[src/rtl/int_div_pkg.sv]
// Shared types and special-case helpers for the integer divide unit.
// Helpers work on a 64-bit container; callers zero-extend operands and truncate
// results to their own WIDTH (WIDTH must not exceed MaxWidth).
package int_div_pkg;

  typedef enum logic [1:0] {
    StIdle = 2'd0,
    StRun  = 2'd1,
    StFix  = 2'd2,
    StDone = 2'd3
  } div_state_e;

  localparam int unsigned MaxWidth = 64;
  typedef logic [MaxWidth-1:0] word_t;

  // Low w bits set.
  function automatic word_t all_ones(int unsigned w);
    if (w >= MaxWidth) return '1;
    return (word_t'(1) << w) - word_t'(1);
  endfunction

  // Signed most-negative / -1, the only signed quotient that overflows.
  function automatic logic is_overflow(word_t n, word_t d, int unsigned w);
    return (n == (word_t'(1) << (w - 1))) && (d == all_ones(w));
  endfunction

  // Quotient for a special case: all ones on divide-by-zero, else the dividend.
  function automatic word_t spec_quot(logic dbz, word_t n, int unsigned w);
    return dbz ? all_ones(w) : n;
  endfunction

  // Remainder for a special case: the dividend on divide-by-zero, else zero.
  function automatic word_t spec_rem(logic dbz, word_t n);
    return dbz ? n : '0;
  endfunction

endpackage

[src/rtl/int_div_step.sv]
// One combinational restoring radix-2 division step on magnitudes.
module int_div_step #(
  parameter int unsigned WIDTH = 32
) (
  input  logic [WIDTH:0]   rem_i,
  input  logic [WIDTH-1:0] div_i,
  input  logic             bit_i,
  output logic [WIDTH:0]   rem_o,
  output logic             qbit_o
);

  logic [WIDTH:0] shifted;
  logic [WIDTH:0] diff;
  // Partial remainder is always below the divisor, so its top bit never survives the shift.
  logic           unused_rem_msb;

  assign unused_rem_msb = rem_i[WIDTH];
  assign shifted        = {rem_i[WIDTH-1:0], bit_i};
  assign diff           = shifted - {1'b0, div_i};
  // Top bit of the difference is the sign: clear means the trial subtraction fits.
  assign qbit_o         = ~diff[WIDTH];
  assign rem_o          = qbit_o ? diff : shifted;

endmodule

[src/rtl/int_divrem.sv]
// Multi-cycle radix-2 signed/unsigned integer divider with quotient and remainder.
// Optional build macro INT_DIV_EARLY_OUT_EN: divide-by-zero and signed overflow
// complete one cycle after accept instead of running the full datapath.
module int_divrem
  import int_div_pkg::*;
#(
  parameter int unsigned WIDTH = 32
) (
  input  logic             clk_i,
  input  logic             reset_i,
  input  logic             start_i,
  input  logic             signed_i,
  input  logic [WIDTH-1:0] n_i,
  input  logic [WIDTH-1:0] d_i,
  output logic             ready_o,
  output logic [WIDTH-1:0] q_o,
  output logic [WIDTH-1:0] r_o,
  output logic             dbz_o,
  output logic             valid_o
);

  localparam int unsigned CntW = $clog2(WIDTH) + 1;

  div_state_e       state_q, state_d;
  logic [CntW-1:0]  cnt_q, cnt_d;
  logic [WIDTH:0]   rem_q, rem_d;
  logic [WIDTH-1:0] quo_q, quo_d;   // dividend bits shift out the top, quotient bits in the bottom
  logic [WIDTH-1:0] div_q, div_d;
  logic [WIDTH-1:0] nraw_q, nraw_d; // original dividend, needed for special-case results
  logic             sq_q, sq_d, sr_q, sr_d;
  logic             dbz_case_q, dbz_case_d, ovf_case_q, ovf_case_d;
  logic [WIDTH-1:0] q_q, q_d, r_q, r_d;
  logic             dbz_q, dbz_d;

  logic             n_neg, d_neg, dbz_case, ovf_case;
  logic [WIDTH-1:0] n_abs, d_abs;
  logic [WIDTH:0]   step_rem;
  logic             step_qbit;

  assign n_neg    = signed_i & n_i[WIDTH-1];
  assign d_neg    = signed_i & d_i[WIDTH-1];
  assign n_abs    = n_neg ? -n_i : n_i;
  assign d_abs    = d_neg ? -d_i : d_i;
  assign dbz_case = (d_i == '0);
  assign ovf_case = signed_i & is_overflow(word_t'(n_i), word_t'(d_i), WIDTH);

  int_div_step #(
    .WIDTH(WIDTH)
  ) u_step (
    .rem_i (rem_q),
    .div_i (div_q),
    .bit_i (quo_q[WIDTH-1]),
    .rem_o (step_rem),
    .qbit_o(step_qbit)
  );

  // Next-state and datapath control.
  always_comb begin
    state_d    = state_q;
    cnt_d      = cnt_q;
    rem_d      = rem_q;
    quo_d      = quo_q;
    div_d      = div_q;
    nraw_d     = nraw_q;
    sq_d       = sq_q;
    sr_d       = sr_q;
    dbz_case_d = dbz_case_q;
    ovf_case_d = ovf_case_q;
    q_d        = q_q;
    r_d        = r_q;
    dbz_d      = dbz_q;
    unique case (state_q)
      StIdle: begin
        if (start_i) begin
          sq_d       = n_neg ^ d_neg;
          sr_d       = n_neg;
          rem_d      = '0;
          quo_d      = n_abs;
          div_d      = d_abs;
          nraw_d     = n_i;
          dbz_case_d = dbz_case;
          ovf_case_d = ovf_case;
          cnt_d      = CntW'(WIDTH - 1);
          state_d    = StRun;
`ifdef INT_DIV_EARLY_OUT_EN
          if (dbz_case || ovf_case) begin
            q_d     = WIDTH'(spec_quot(dbz_case, word_t'(n_i), WIDTH));
            r_d     = WIDTH'(spec_rem(dbz_case, word_t'(n_i)));
            dbz_d   = dbz_case;
            state_d = StDone;
          end
`endif
        end
      end
      StRun: begin
        rem_d = step_rem;
        quo_d = {quo_q[WIDTH-2:0], step_qbit};
        if (cnt_q == '0) begin
          state_d = StFix;
        end else begin
          cnt_d = cnt_q - CntW'(1);
        end
      end
      StFix: begin
        if (dbz_case_q || ovf_case_q) begin
          q_d   = WIDTH'(spec_quot(dbz_case_q, word_t'(nraw_q), WIDTH));
          r_d   = WIDTH'(spec_rem(dbz_case_q, word_t'(nraw_q)));
          dbz_d = dbz_case_q;
        end else begin
          q_d   = sq_q ? -quo_q : quo_q;
          r_d   = sr_q ? -rem_q[WIDTH-1:0] : rem_q[WIDTH-1:0];
          dbz_d = 1'b0;
        end
        state_d = StDone;
      end
      StDone: state_d = StIdle;
      default: state_d = StIdle;
    endcase
  end

  // State and datapath registers with synchronous reset.
  always_ff @(posedge clk_i) begin
    if (reset_i) begin
      state_q    <= StIdle;
      cnt_q      <= '0;
      rem_q      <= '0;
      quo_q      <= '0;
      div_q      <= '0;
      nraw_q     <= '0;
      sq_q       <= 1'b0;
      sr_q       <= 1'b0;
      dbz_case_q <= 1'b0;
      ovf_case_q <= 1'b0;
      q_q        <= '0;
      r_q        <= '0;
      dbz_q      <= 1'b0;
    end else begin
      state_q    <= state_d;
      cnt_q      <= cnt_d;
      rem_q      <= rem_d;
      quo_q      <= quo_d;
      div_q      <= div_d;
      nraw_q     <= nraw_d;
      sq_q       <= sq_d;
      sr_q       <= sr_d;
      dbz_case_q <= dbz_case_d;
      ovf_case_q <= ovf_case_d;
      q_q        <= q_d;
      r_q        <= r_d;
      dbz_q      <= dbz_d;
    end
  end

  assign ready_o = (state_q == StIdle);
  assign valid_o = (state_q == StDone);
  assign q_o     = q_q;
  assign r_o     = r_q;
  assign dbz_o   = dbz_q;

endmodule

[config.mk]
export PLATFORM = asap7
export DESIGN_NAME = int_divrem
export DESIGN_NICKNAME = d
export VERILOG_FILES = /design/src/rtl/int_div_pkg.sv /design/src/rtl/int_div_step.sv /design/src/rtl/int_divrem.sv
export SDC_FILE = /design/constraint.sdc
export NUM_CORES = 1
export LEC_CHECK = 0
export ABC_AREA = 1
export BUFFER_PORTS_ARGS = -buffer_cell BUFx2_ASAP7_75t_R
export CELL_PAD_IN_SITES_DETAIL_PLACEMENT = 2
export CELL_PAD_IN_SITES_GLOBAL_PLACEMENT = 2
export CORE_ASPECT_RATIO = 0.75
export CORE_MARGIN = 0.5
export CORE_UTILIZATION = 43
export CORNER = TC
export CTS_CLUSTER_DIAMETER = 10
export DETAILED_ROUTE_END_ITERATION = 7
export GPL_TIMING_DRIVEN = 0
export PLACE_DENSITY_LB_ADDON = 0.1
export SYNTH_ARGS = -nofsm -noshare
export SYNTH_HDL_FRONTEND = slang
export SYNTH_SLANG_ARGS = --single-unit
[constraint.sdc]
# times in ps, capacitances in fF
create_clock -name clk_i -period 1065 [get_ports clk_i]
set_input_delay 213 -clock clk_i [delete_from_list [all_inputs] [get_ports clk_i]]
set_output_delay 213 -clock clk_i [all_outputs]
set_load 2 [all_outputs]
Yosys cells after proc, flatten, opt, wreduce, memory -nomap -nowiden
Cells that the tools add are included.
Widths: inputs -> output; s select.
{"block": "classes", "addsub": 6, "n_eq_ne": 8, "n_mux": 20, "n_bitwise": 5, "reduce_logical": 10}
{"operator": "$mux 32", "count": 11}
{"operator": "$neg 32->32", "count": 4}
{"operator": "$pmux 32 s2", "count": 2}
{"operator": "$eq 32x32->1 const B", "count": 2}
{"operator": "$sub 33x32->33", "count": 1}
{"operator": "$logic_not 32->1", "count": 1}
{"operator": "$mux 6", "count": 2}
{"operator": "$pmux 6 s2", "count": 1}
{"operator": "$pmux 2 s4", "count": 1}
{"operator": "$logic_not 6->1", "count": 1}
{"operator": "$ne 2x2->1 const B", "count": 3}
{"operator": "$reduce_and 2->1", "count": 3}
{"operator": "$sub 6x1->6 const B", "count": 1}
{"operator": "$eq 2x2->1 const B", "count": 2}
{"operator": "$mux 2", "count": 2}
{"operator": "$and 1x1->1", "count": 3}
{"operator": "$reduce_and 3->1", "count": 1}
{"operator": "$eq 2x1->1 const B", "count": 1}
{"operator": "$logic_not 2->1", "count": 1}
{"operator": "$reduce_bool 2->1", "count": 1}
{"operator": "$logic_and 1x1->1", "count": 1}
{"operator": "$logic_or 1x1->1", "count": 1}
{"operator": "$mux 1", "count": 1}
{"operator": "$not 1->1", "count": 1}
{"operator": "$xor 1x1->1", "count": 1}
{"block": "word_totals", "ff_bits": 205, "out_inout_bits": 67, "wordCells": 62}

Depth between registers and ports, before layout
Gate-level depths: netlist (run 1).
{"block": "depth", "depth_word": 4, "ltp_mapped": 19, "ltp_nobuf": 17}

Hierarchy
Synthesis (run 1) repeated with hierarchy kept, for this count alone.
{"block": "unflattened", "hier_cells": 2361, "hier_area_um2": 265.677}
{"module": "int_divrem", "instances": 1, "cells_each": 1765, "area_per_inst_um2": 205.491, "seq_area_each_um2": 60.070}
{"module": "int_div_step", "instances": 1, "cells_each": 596, "area_per_inst_um2": 60.186, "seq_area_each_um2": 0.000}

Worst setup path before layout (run 1)
Ideal clock, no wire load.
{"block": "synth_path", "path_type": "input to register", "start": "input port n_i[0]", "end": "register quo_q[18]", "setup_time_ps": 21.5, "t_arrival_ps": 453.1, "path_slack_ps": 590.4, "cell_stages": 11, "path_cell_list": "NOR2x1 NAND2x1 NOR3x1 NAND3x1 NOR2x1 NAND2x1 NOR2x1 NOR2x1 XOR2x2 AO21x1 AOI21x1"}
{"block": "synth_between", "elab_chain_len": 4}
{"element": "start, declared", "line": "int_divrem.sv:13", "source": "input logic [WIDTH-1:0] n_i,"}
{"element": "$neg 32->32", "line": "int_divrem.sv:42", "source": "assign n_abs = n_neg ? -n_i : n_i;"}
{"element": "$mux 32", "line": "int_divrem.sv:42"}
{"element": "$mux 32", "line": "int_divrem.sv:74", "source": "if (start_i) begin"}
{"element": "$pmux 32 s2", "line": "int_divrem.sv:72", "source": "unique case (state_q)"}
{"element": "end signal, assigned", "line": "int_divrem.sv:141", "source": "quo_q <= quo_d;"}
{"element": "end, declared", "line": "int_divrem.sv:27", "source": "logic [WIDTH-1:0] quo_q, quo_d;"}
No other way between the ends. The select of a mux whose other input is x is not followed.
A chain may end at the register's enable or synchronous reset.

Final worst setup path (run 1)
{"block": "layout_path", "start": "register quo_q[31]", "end": "register rem_q[18]"}
{"block": "layout_between", "elab_chain_len": 3}
{"element": "$sub 33x32->33", "line": "int_div_step.sv:19", "source": "assign diff = shifted - {1'b0, div_i};"}
{"element": "$mux 32", "line": "int_div_step.sv:22", "source": "assign rem_o = qbit_o ? diff : shifted;"}
{"element": "$pmux 32 s2", "line": "int_divrem.sv:72"}
{"element": "end signal, assigned", "line": "int_divrem.sv:140", "source": "rem_q <= rem_d;"}
{"element": "end, declared", "line": "int_divrem.sv:26", "source": "logic [WIDTH:0] rem_q, rem_d;"}
No other way between the ends.

==> impl_summary.log, run 1 <==
[metrics] 1st-iter DRT viols: 295
[metrics] most instantiated library cell after synthesis: INVx1
[metrics] first-pass iteration count of the detailed router: 4
[metrics] fraction of post-synthesis cell area in the top cell type by area: 0.2463
[metrics] Inserted Clock Buffers: 15
[metrics] Req. time, crit path: 1133 ps
[metrics] number of buffers inserted to repair setup after CTS: 0
[metrics] multi-input gate area in the final layout: 158.8 um^2
[metrics] finished layout cell area: 264.4 um^2
[metrics] diode insertion count for antenna repair: 0
[metrics] type of the most critical hold path: reg2reg
[metrics] distinct cell type count of the synthesized netlist: 42
[metrics] fraction of synthesized cell area in xor and xnor cells: 0.07781
[metrics] clock tree from TritonCTS: built
[metrics] fin crit period: 502.3 ps
[metrics] placement-stage cell area: 257.9 um^2
[metrics] pre-CTS WS: 512.0 ps
[metrics] average routed wire per standard cell: 3.217 um
[metrics] initial core utilization: 0.4319
[metrics] adder-cell share of the synthesized area: 0.003545
[metrics] Setup CP Type: reg2reg
[metrics] Clock Tree Root: BUFx8
[metrics] later-pin clock latency in the skew report: 85 ps
[metrics] share of the yosys chip area belonging to registers: 0.2463
[metrics] nets@finish: 2327
[metrics] Syn Area/Cell: 0.1151 um^2
[metrics] crit share post-route: 0.4716
[metrics] register bit total from synthesis: 205
[metrics] clock network fraction of total power: 0.168
[metrics] Seq. cell area: 59.78 um^2
[metrics] worst supply voltage drop on vdd: 2.630 mV
[metrics] count of synthesis-stage warnings from yosys: 1
[metrics] H-tree depth reported by CTS: 1
[metrics] Detail Route Antenna Nets: 0
[metrics] number of port buffers: 133
[metrics] signed area change from the synthesized netlist to the final layout: 8.941%
[metrics] cell count after synthesis: 2108
[metrics] fraction of final layout cells with drive strength greater than 1: 0.2626
[metrics] clock-pin slew on the worst setup and hold paths: 17 ps
[metrics] Max Clk Rate: 1.991 GHz
[metrics] total negative setup slack: 0 ps
[metrics] filler cell count: 3915
[metrics] compound-gate portion of the synthesized area: 0.3228
[metrics] main combinational cell family by area after synthesis: compound AO/OA/AOI/OAI gates
[metrics] overflow left after global routing: 0
[metrics] Yosys top cell by area: DFFHQNx1
[metrics] Detailed Place HPWL: 6.486 mm
[metrics] count of vias placed by the detailed router: 19820
[metrics] number of placement rows: 76
[metrics] number of global-route vias before repair: 18100
[metrics] Post-synth top flop: DFFHQNx1
[metrics] arrival time of the worst setup path: 571 ps
[metrics] relative contribution of combinational cells to total power: 0.583
[metrics] Final setup viols: 0
[metrics] Max Cap Violations: 0
[metrics] worst slew margin relative to its limit: 0.5937
[metrics] Die W: 28.43 um
[metrics] Post-route DRC: 0
[metrics] Slew @ Worst Pin: 130.0 ps
[metrics] routability cong.: 0.6201
[metrics] Die Y-Extent: 21.57 um
[metrics] pin count of the biggest net entering global routing: 23
[metrics] boundary pin count: 135
[metrics] power density cells: 4639 nW/um^2
[metrics] kind of end point of the critical path: flip-flop
[metrics] combined global-route utilization of all metal layers: 0.1543
[metrics] peak fanout along the critical path: 10
[metrics] Critical Path Start Type: flip-flop
[metrics] LEAKAGE: 0.2402 uW
[metrics] Final Power: 1226 uW
[metrics] internal power: 663.2 uW
[metrics] outcome: finished clean
[metrics] Hold Fails Final Rpt: 0
[metrics] # clock sinks: 205
[metrics] area of the die: 613.3 um^2
[metrics] total standard cell area after synthesis: 242.7 um^2
[metrics] top post-synthesis cells by area: DFFHQNx1, AOI21x1, NAND2x1, OAI21x1, INVx1
[metrics] core region area: 561.8 um^2
[metrics] ys async rst share: 0
[metrics] final count of pins violating max slew: 0
[metrics] unrepaired setup endpoints after global routing: no
[metrics] global-route wire length before repair: 11.31 mm
[metrics] Simple-Gate Fraction of Synth Area: 0.2503
[metrics] Clock Tree Buf Depth: 3
[metrics] number of vias per cell: 8.066
[metrics] post-cts hold buffer count: 0
[metrics] share of total power in sequential cells: 0.249
[metrics] power dissipated by switching net loads: 562.7 uW
[metrics] minimum setup slack in the final design: 562.7 ps
[metrics] most frequent cells after synthesis: INVx1, AOI21x1, NAND2x1
[metrics] clock skew: 7.511 ps
[metrics] total wire length: 7.904 mm
[metrics] Net Count, Synth: 2177
[metrics] cells resized by post-CTS repair: 0
[metrics] Net Sw Frac: 0.4589
-- cell families after synthesis --
group | Yosys count
flip-flops | 205
XOR/XNOR | 117
AO/OA/AOI/OAI | 695
adder cells (fa/ha/maj) | 6
AND/OR/NAND/NOR | 643
buffers and inverters | 442
-- state kept, by name (all words and copies together) (netlist names) --
name,count
div_q,32
nraw_q,32
q_o,32
quo_q,32
r_o,32
rem_q,32
cnt_q,6
state_q,2
dbz_case_q,1
dbz_o,1
ovf_case_q,1
sq_q,1
sr_q,1
-- metrics by stage --
step	utilization	std cells	hold slack [ps]
floorplan	-	2108	51.39
global placement	0.4591	2432	52.93
detailed placement	0.4591	2432	53.77
CTS	0.4705	2457	53.88
global route	0.4705	2457	56.77
finish	0.4705	2457	53.98
-- layer usage --
layer / GRT usage / share of wire / up-vias / routed length, um
M2: 0.4227 / 0.45 / 11360 / 3537
M3: 0.2842 / 0.44 / 1137 / 3454
M6: 0 / 0.0016 / 0 / 13
M4: 0.03195 / 0.099 / 123 / 786
M1: - / - / 7193 / -
M5: 0.01455 / 0.014 / 8 / 112
M7: 0 / 0 / - / 0
-- cell usage in the layout (no fill, tap or decap), types with 40 or more instances in the layout --
master      n
DFFHQNx1  205
NAND2x1   217
AND2x2     78
AND3x1     62
NOR2x1    160
OAI21x1   124
BUFx2     225
INVx1     320
XOR2x2     81
AOI22x1    40
AO21x1    145
OA21x2     90
AO22x1     41
AOI21x1   229
-- cell type report --
type                       count  share of cell area
multi-input combinational   1461              0.6007
sequential                   205              0.2261
inverter                     327             0.05471
timing repair buffer         133             0.03668
buffer                       115             0.03635
tap                          191             0.02107
clock buffer                  21             0.02057
clock inverter                 4            0.003750
-- worst max-delay path: stages, from the launching register on --
cell	delay, ps
DFFHQNx1	49
BUFx2	34
INVx1	26
NOR2x1	24
INVx1	19
FAx1	19
INVx1	24
OAI21x1	17
AOI21x1	26
NAND2x1	19
AOI21x1	22
OAI21x1	23
NAND3x1	46
NAND2x2	24
BUFx6f	31
BUFx12f	26
AOI21x1	15
NAND2x1	15
AOI21x1	13
-- power by group through the flow --
stage / clock network [uW] / logic (uW) / registers (uW)
after floorplan: 0 / 605 / 306
after global placement: 0 / 704 / 312
after detailed placement: 0 / 713 / 312
after CTS: 207 / 715 / 305
after global routing: 214 / 747 / 306
final: 206 / 715 / 305
-- worst paths after layout --
path | from | to | slack (ps) | depth (start not counted)
worst max-delay path | quo_q[31]$_SDFFE_PP0P_ | rem_q[18]$_SDFFE_PP0P_ | 563 | 18
worst min-delay path | cnt_q[5]$_SDFFE_PP0P_ | cnt_q[5]$_SDFFE_PP0P_ | 54 | 1
worst max register to register | quo_q[31]$_SDFFE_PP0P_ | rem_q[18]$_SDFFE_PP0P_ | 563 | 18
worst min register to register | cnt_q[5]$_SDFFE_PP0P_ | cnt_q[5]$_SDFFE_PP0P_ | 54 | 1
Power figures use the tool's default switching activity.
==> run 2, diff against run 1 <==
Settings changed: ABC_AREA 1 to 0, CORE_UTILIZATION 43 to 40.
Clock period 1065 ps to 485 ps, I/O delays scaled along.
==> impl_summary.log, run 2 <==
[metrics] core region area: 519.4 um^2 (was 561.8 um^2)
[metrics] Inserted Clock Buffers: 15 (unchanged)
[metrics] Req. time, crit path: 553 ps (was 1133 ps)
[metrics] cells traversed along the worst timing path: BUFx4f -> OR5x1 -> OR5x1 -> OR5x1 -> OR5x1 -> OR5x1 -> OR4x1 -> OA21x2 -> XOR2x2 -> AND3x1 -> OA21x2 (was BUFx2 -> INVx1 -> NOR2x1 -> INVx1 -> FAx1 -> INVx1 -> OAI21x1 -> AOI21x1 -> NAND2x1 -> AOI21x1 -> OAI21x1 -> NAND3x1 -> NAND2x2 -> BUFx6f -> BUFx12f -> AOI21x1 -> NAND2x1 -> AOI21x1)
[metrics] cell count after synthesis: 1667 (was 2108)
[metrics] peak fanout along the critical path: 7 (was 10)
[metrics] most instantiated library cell after synthesis: DFFHQNx1 (was INVx1)
[metrics] Max Clk Rate: 2.053 GHz
[metrics] Detail Route Antenna Nets: 0 (unchanged)
[metrics] crit share post-route: 1.004
[metrics] 1st-iter DRT viols: 379 (was 295)
[metrics] fraction of post-synthesis cell area in the top cell type by area: 0.2857 (was 0.2463)
[metrics] worst supply voltage drop on vdd: 4.475 mV (was 2.630 mV)
[metrics] signed area change from the synthesized netlist to the final layout: 12.06% (was 8.941%)
[metrics] H-tree depth reported by CTS: 1 (unchanged)
[metrics] failing checks: negative setup slack
[metrics] clock-pin slew on the worst setup and hold paths: 17 ps (about the same)
[metrics] number of port buffers: 133 (unchanged)
[metrics] outcome: finished with violations (was finished clean)
[metrics] LEAKAGE: 0.2250 uW (was 0.2402 uW)
[metrics] final count of pins violating max slew: 0 (unchanged)
[metrics] area of the die: 570.3 um^2 (was 613.3 um^2)
[metrics] Slew @ Worst Pin: 91.73 ps (was 130.0 ps)
[metrics] nets@finish: 1912 (was 2327)
[metrics] Final Power: 2055 uW (was 1226 uW)
[metrics] worst slew margin relative to its limit: 0.7134 (was 0.5937)
[metrics] share of the yosys chip area belonging to registers: 0.2857 (was 0.2463)
[metrics] top post-synthesis cells by area: DFFHQNx1, XNOR2x2, OA21x2, OA211x2, AO21x1 (was DFFHQNx1, AOI21x1, NAND2x1, OAI21x1, INVx1)
[metrics] register bit total from synthesis: 205 (unchanged)
[metrics] dpl cells: 1983 (was 2432)
[metrics] Post-synth top flop: DFFHQNx1 (unchanged)
[metrics] clock tree from TritonCTS: built (unchanged)
[metrics] Hold Fails Final Rpt: 0 (unchanged)
[metrics] Detailed Place HPWL: 5.236 mm (was 6.486 mm)
[metrics] number of global-route vias before repair: 15690 (was 18100)
[metrics] global-route wire length before repair: 9.568 mm (was 11.31 mm)
[metrics] Die Y-Extent: 20.81 um (was 21.57 um)
[metrics] initial core utilization: 0.4028 (was 0.4319)
[metrics] most frequent CP cell: OR5x1 (was AOI21x1)
[metrics] Critical Path Start Type: input pin (was flip-flop)
[metrics] distinct cell type count of the synthesized netlist: 33 (was 42)
[metrics] total wire length: 6.753 mm (was 7.904 mm)
[metrics] Max Cap Violations: 0 (unchanged)
[metrics] count of synthesis-stage warnings from yosys: 1 (unchanged)
[metrics] Setup CP Type: in2reg (was reg2reg)
[metrics] Final setup viols: 1 (was 0)
[metrics] # clock sinks: 205 (unchanged)
[metrics] fin cells: 2033 (was 2457)
[metrics] number of placement rows: 73 (was 76)
[metrics] most frequent standard cell in the layout excluding fill and tap cells: BUFx2 (was INVx1)
[metrics] pin count of the biggest net entering global routing: 22 (was 23)
[metrics] Yosys top cell by area: DFFHQNx1 (unchanged)
[metrics] Post-route DRC: 0 (unchanged)
[metrics] combined global-route utilization of all metal layers: 0.1368 (was 0.1543)
[metrics] boundary pin count: 135 (unchanged)
[metrics] total negative setup slack: -1.989 ps (was 0 ps)
[metrics] number of vias per cell: 8.513 (was 8.066)
[metrics] Clock Tree Buf Depth: 3 (unchanged)
[metrics] overflow left after global routing: 0 (unchanged)
[metrics] cell at the slowest stage of the critical path: OR5x1 (was DFFHQNx1)
[metrics] type of the most critical hold path: in2reg (was reg2reg)
[metrics] clock skew: 8.737 ps (was 7.511 ps)
[metrics] total standard cell area after synthesis: 209.2 um^2 (was 242.7 um^2)
[metrics] pre-CTS WS: -136.3 ps (was 512.0 ps)
[metrics] later-pin clock latency in the skew report: 85 ps (about the same)
[metrics] average routed wire per standard cell: 3.322 um (was 3.217 um)
[metrics] Syn Area/Cell: 0.1255 um^2 (was 0.1151 um^2)
[metrics] arrival time of the worst setup path: 555 ps (was 571 ps)
[metrics] first-pass iteration count of the detailed router: 4 (unchanged)
[metrics] power density cells: 8767 nW/um^2 (was 4639 nW/um^2)
[metrics] leading cell types in the layout, fill and taps excluded: BUFx2, DFFHQNx1, XNOR2x2 (was INVx1, AOI21x1, BUFx2)
[metrics] biggest cell delay along the critical path: 58 ps (was 49 ps)
[metrics] most frequent cells after synthesis: DFFHQNx1, XNOR2x2, OA21x2 (was INVx1, AOI21x1, NAND2x1)
[metrics] minimum setup slack in the final design: -1.989 ps (was 562.7 ps)
[metrics] Die W: 27.41 um (was 28.43 um)
[metrics] count of vias placed by the detailed router: 17310 (was 19820)
[metrics] routability cong.: 0.5960 (was 0.6201)
[metrics] Clock Tree Root: BUFx8 (unchanged)
[metrics] fraction of final layout cells with drive strength greater than 1: 0.4773 (was 0.2626)
[metrics] ys async rst share: 0 (unchanged)
[metrics] Net Count, Synth: 1736 (was 2177)
[metrics] fin crit period: 487.0 ps
[metrics] kind of end point of the critical path: flip-flop (unchanged)
[metrics] diode insertion count for antenna repair: 0 (unchanged)
==> run 2: cell types whose count changed after synthesis, sizes merged, moves of 31 or more <==
cell   delta
AOI21   -209
INV     -195
NAND2   -124
NOR2    -111
XNOR2   +106
OA211    +87
OAI21    -85
OA21     +48
XOR2     -44
AOI22    -39
AO32     +35
AO22     -34
OR2      +31
==> run 2: final timing paths <==
path	cells after the start	to	from	slack, ps
max	11	quo_q[28]$_SDFFE_PP0P_	n_i[0]	-2
min	2	nraw_q[3]$_SDFFE_PP0P_	n_i[3]	45
max reg2reg	15	rem_q[26]$_SDFFE_PP0P_	div_q[0]$_SDFFE_PP0P_	9
min reg2reg	1	q_o[2]$_SDFFE_PP0P_	q_o[2]$_SDFFE_PP0P_	59
==> run 2: area by class of cell <==
| type | instances | area, um^2 |
|---|---|---|
| Timing Repair Buffer | 158 | 12.74 |
| Fill cell | 3333 | 285.0 |
| Clock inverter | 3 | 0.8602 |
| Inverter | 132 | 5.803 |
| Sequential cell | 205 | 59.79 |
| Clock buffer | 21 | 5.438 |
| Buffer | 125 | 9.550 |
| Multi-Input combinational cell | 1206 | 134.9 |
| Tap cell | 183 | 5.336 |
==> run 2: cell families (layout without fill, tap and decap cells) <==
logic type | after synthesis | after routing | synth area share
adder cells (fa/ha/maj) | 15 | 15 | 0.009756
AND/OR/NAND/NOR | 468 | 468 | 0.2014
AO/OA/AOI/OAI | 543 | 543 | 0.2947
buffers and inverters | 257 | 439 | 0.07122
XOR/XNOR | 179 | 180 | 0.1372
flip-flops | 205 | 205 | 0.2857
==> run 2: worst max-delay path, delay by kind of cell <==
kind | cells | cell delay (ps)
AOI/OAI and AO/OA | 2 | 54
buffers and inverters | 1 | 19
and+or+nand+nor | 7 | 348
xor gates and xnor gates | 1 | 33
==> run 2: repair_timing <==
item | CTS | global route
setup buffers | 10 | 12
endpoints found under the hold margin | 0 | 0
pin swaps | 12 | 14
setup endpoints to repair | 36 | 35
gates resized for setup | 36 | 8
hold buffers | 0 | 0
gates cloned | 1 | 3
==> run 2: report_power, final <==
part	switching (uW)	leakage [uW]	internal, uW
Sequential	73.1	0.0459	612
Clock	204	0.00897	240
Combinational	464	0.170	463
Total	740	0.225	1310
==> run 2: stage by stage <==
| step | instance area [um^2] | hold WS [ps] | util |
|---|---|---|---|
| after floorplan | 209.2 | 56.30 | - |
| final | 234.4 | 44.69 | 0.4514 |
| after global routing | 234.4 | 40.02 | 0.4514 |
| after global placement | 224.3 | 58.54 | 0.4318 |
| after CTS | 232.7 | 40.97 | 0.4479 |
| after detailed placement | 224.3 | 58.18 | 0.4318 |
==> run 2: layer usage <==
| layer | GRT usage | vias to the layer above | routed length, um |
|---|---|---|---|
| M1 | - | 6204 | - |
| M5 | 0.01293 | 0 | 91 |
| M4 | 0.02446 | 124 | 577 |
| M2 | 0.3755 | 10020 | 3128 |
| M7 | 0 | - | 0 |
| M6 | 0 | 0 | 0 |
| M3 | 0.2528 | 957 | 2956 |
==> run 3, diff against run 2 <==
Settings changed: CTS_BUF_LIST set to BUFx16f_ASAP7_75t_R, SETUP_SLACK_MARGIN set to 5.0.
==> impl_summary.log, run 3 (synthesized netlist as in run 2, its figures left out) <==
[metrics] total wire length: 6.746 mm (was 6.753 mm)
[metrics] buffering stage count on the worst path with inverters included: 2 (was 1)
[metrics] nets@finish: 1912 (unchanged)
[metrics] combined global-route utilization of all metal layers: 0.1381 (was 0.1368)
[metrics] Max Clk Rate: 2.111 GHz (was 2.053 GHz)
[metrics] Post-route DRC: 0 (unchanged)
[metrics] Setup CP Type: reg2reg (was in2reg)
[metrics] 1st-iter DRT viols: 402 (was 379)
[metrics] M3 Routed Length: 2.968 mm (was 2.956 mm)
[metrics] worst slew margin relative to its limit: 0.6943 (was 0.7134)
[metrics] final count of pins violating max slew: 0 (unchanged)
[metrics] clock network fraction of total power: 0.214 (was 0.216)
[metrics] filler cell count: 3341 (was 3333)
[metrics] pin count of the biggest net entering global routing: 22 (unchanged)
[metrics] pre-CTS WS: -134.4 ps (was -136.3 ps)
[metrics] core region area: 519.4 um^2 (unchanged)
[metrics] diode insertion count for antenna repair: 0 (unchanged)
[metrics] top layer used by detailed routing: M5 (unchanged)
[metrics] power density cells: 8740 nW/um^2 (was 8767 nW/um^2)
[metrics] Die W: 27.41 um (unchanged)
[metrics] fraction of final layout cells with drive strength greater than 1: 0.4768 (was 0.4773)
[metrics] most frequent CP cell: AND4x1 (was OR5x1)
[metrics] leading cell types in the layout, fill and taps excluded: BUFx2, DFFHQNx1, XNOR2x2 (unchanged)
[metrics] Clock Tree Buf Depth: 3 (unchanged)
[metrics] peak fanout along the critical path: 6 (was 7)
[metrics] Top Family by Delay on Critical Path: simple AND/OR/NAND/NOR gates (unchanged)
[metrics] signed area change from the synthesized netlist to the final layout: 11.69% (was 12.06%)
[metrics] outcome: finished clean (was finished with violations)
[metrics] fin crit period: 473.7 ps (was 487.0 ps)
[metrics] global-route wire length before repair: 9.626 mm (was 9.568 mm)
[metrics] routability cong.: 0.5963 (was 0.5960)
[metrics] overflow left after global routing: 0 (unchanged)
[metrics] crit share post-route: 0.9768 (was 1.004)
[metrics] kind of end point of the critical path: flip-flop (unchanged)
[metrics] Net Sw Frac: 0.3614 (was 0.3602)
[metrics] average routed wire per standard cell: 3.318 um (was 3.322 um)
[metrics] later-pin clock latency in the skew report: 70 ps (was 85 ps)
[metrics] power dissipated by switching net loads: 738.0 uW (was 740.4 uW)
[metrics] Slew @ Worst Pin: 97.84 ps (was 91.73 ps)
[metrics] Die Y-Extent: 20.81 um (unchanged)
[metrics] cell at the slowest stage of the critical path: AND5x1 (was OR5x1)
[metrics] most frequent standard cell in the layout excluding fill and tap cells: BUFx2 (unchanged)
[metrics] # clock sinks: 205 (unchanged)
[metrics] number of vias per cell: 8.572 (was 8.513)
[metrics] share of total power in sequential cells: 0.336 (was 0.333)
[metrics] cells traversed along the worst timing path: BUFx6f -> BUFx6f -> AND4x1 -> AND5x1 -> AND5x1 -> AND4x1 -> AND3x1 -> AND4x1 -> NOR2x1 -> XNOR2x2 -> OA21x2 -> NOR2x1 (was BUFx4f -> OR5x1 -> OR5x1 -> OR5x1 -> OR5x1 -> OR5x1 -> OR4x1 -> OA21x2 -> XOR2x2 -> AND3x1 -> OA21x2)
[metrics] relative contribution of combinational cells to total power: 0.450 (was 0.451)
[metrics] boundary pin count: 135 (unchanged)
[metrics] Detail Route Antenna Nets: 0 (unchanged)
[metrics] worst supply voltage drop on vdd: 3.157 mV (was 4.475 mV)
[metrics] arrival time of the worst setup path: 529 ps (was 555 ps)
[metrics] Hold Fails Final Rpt: 0 (unchanged)
[metrics] H-tree depth reported by CTS: 1 (unchanged)
[metrics] Fin Hold WS: 58.98 ps (was 44.69 ps)
[metrics] initial core utilization: 0.4028 (unchanged)
[metrics] Clock Tree Root: BUFx16f (was BUFx8)
[metrics] Req. time, crit path: 540 ps (was 553 ps)
[metrics] Final setup viols: 0 (was 1)
[metrics] clock skew: 7.378 ps (was 8.737 ps)
[metrics] type of the most critical hold path: reg2reg (was in2reg)
[metrics] number of placement rows: 73 (unchanged)
[metrics] Max Cap Violations: 0 (unchanged)
[metrics] clock-pin slew on the worst setup and hold paths: 16 ps (was 17 ps)
[metrics] number of port buffers: 133 (unchanged)
[metrics] area of the die: 570.3 um^2 (unchanged)
[metrics] Detailed Place HPWL: 5.272 mm (was 5.236 mm)
[metrics] internal power: 1304 uW (was 1315 uW)
[metrics] LEAKAGE: 0.2249 uW (was 0.2250 uW)
[metrics] number of global-route vias before repair: 15610 (was 15690)
[metrics] unrepaired setup endpoints after global routing: yes
[metrics] Inserted Clock Buffers: 15 (unchanged)
[metrics] minimum setup slack in the final design: 11.26 ps (was -1.989 ps)
[metrics] clock tree from TritonCTS: built (unchanged)
[metrics] M4 wire length: 556 um (was 577 um)
[metrics] biggest cell delay along the critical path: 66 ps (was 58 ps)
[metrics] M2 layer wirelength in the final routing: 3.142 mm (was 3.128 mm)
[metrics] Critical Path Start Type: flip-flop (was input pin)
[metrics] count of vias placed by the detailed router: 17430 (was 17310)
[metrics] first-pass iteration count of the detailed router: 4 (unchanged)
-- run 3: changes by cell type in the layout (fill, tap and decap cells not counted), sizes merged --
cell and delta:
BUF -5, INV +7, CKINVDC -2
-- run 3: final timing paths --
kind	start	endpoint	slack (ps)	cells past startpoint
max reg2reg	rem_q[0]$_SDFFE_PP0P_	r_o[31]$_SDFFE_PP0P_	11	12
min	q_o[22]$_SDFFE_PP0P_	q_o[22]$_SDFFE_PP0P_	59	1
max	rem_q[0]$_SDFFE_PP0P_	r_o[31]$_SDFFE_PP0P_	11	12
min reg2reg	q_o[22]$_SDFFE_PP0P_	q_o[22]$_SDFFE_PP0P_	59	1
-- run 3: area by class of cell --
class	instances	area, um^2	area share
clock inverter	8	0.5832	0.002496
clock buffer	16	5.132	0.02196
multi-input combinational	1206	134.7	0.5766
tap	183	5.336	0.02284
sequential	205	59.81	0.2559
inverter	132	5.803	0.02483
timing repair buffer	158	12.68	0.05428
buffer	125	9.579	0.04099
-- run 3: metal layers --
metal,vias to the layer above,track usage
M6,0,0
M7,-,0
M4,115,0.02420
M1,6204,-
M2,10130,0.3822
M3,983,0.2548
M5,0,0.01117
-- run 3: power groups by stage --
stage | clock [uW] | sequential, uW | combinational, uW
after floorplan | 0 | 685 | 725
after global placement | 0 | 701 | 873
after detailed placement | 0 | 702 | 884
after CTS | 440 | 686 | 908
after global routing | 454 | 690 | 953
final | 437 | 686 | 920
-- run 3: timing repair --
item                       4_1_cts  5_1_grt
setup endpoints to repair       42       41
cloned                           3        0
hold endpoints to repair         0        0
setup buffers                   11       12
hold buffers                     0        0
pin swaps                       14       17
gates resized for setup         39        5
-- run 3: stage by stage --
step | cell area, um^2 | cells | total power [uW] | TNS (ps) | utilization
floorplan | 209.2 | 1667 | 1410 | -132.2 | -
global placement | 224.3 | 1983 | 1574 | -1946 | 0.4318
detailed placement | 224.3 | 1983 | 1585 | -2093 | 0.4318
CTS | 232.5 | 2021 | 2034 | -3.689 | 0.4476
global route | 233.7 | 2033 | 2096 | 0 | 0.4499
finish | 233.7 | 2033 | 2042 | 0 | 0.4499
-- run 3: worst reg2reg max path, stage delays in order (launching register included) --
cell,delay (ps)
DFFHQNx1,54
BUFx6f,21
BUFx6f,19
AND4x1,44
AND5x1,53
AND5x1,66
AND4x1,54
AND3x1,36
AND4x1,36
NOR2x1,13
XNOR2x2,29
OA21x2,25
NOR2x1,11
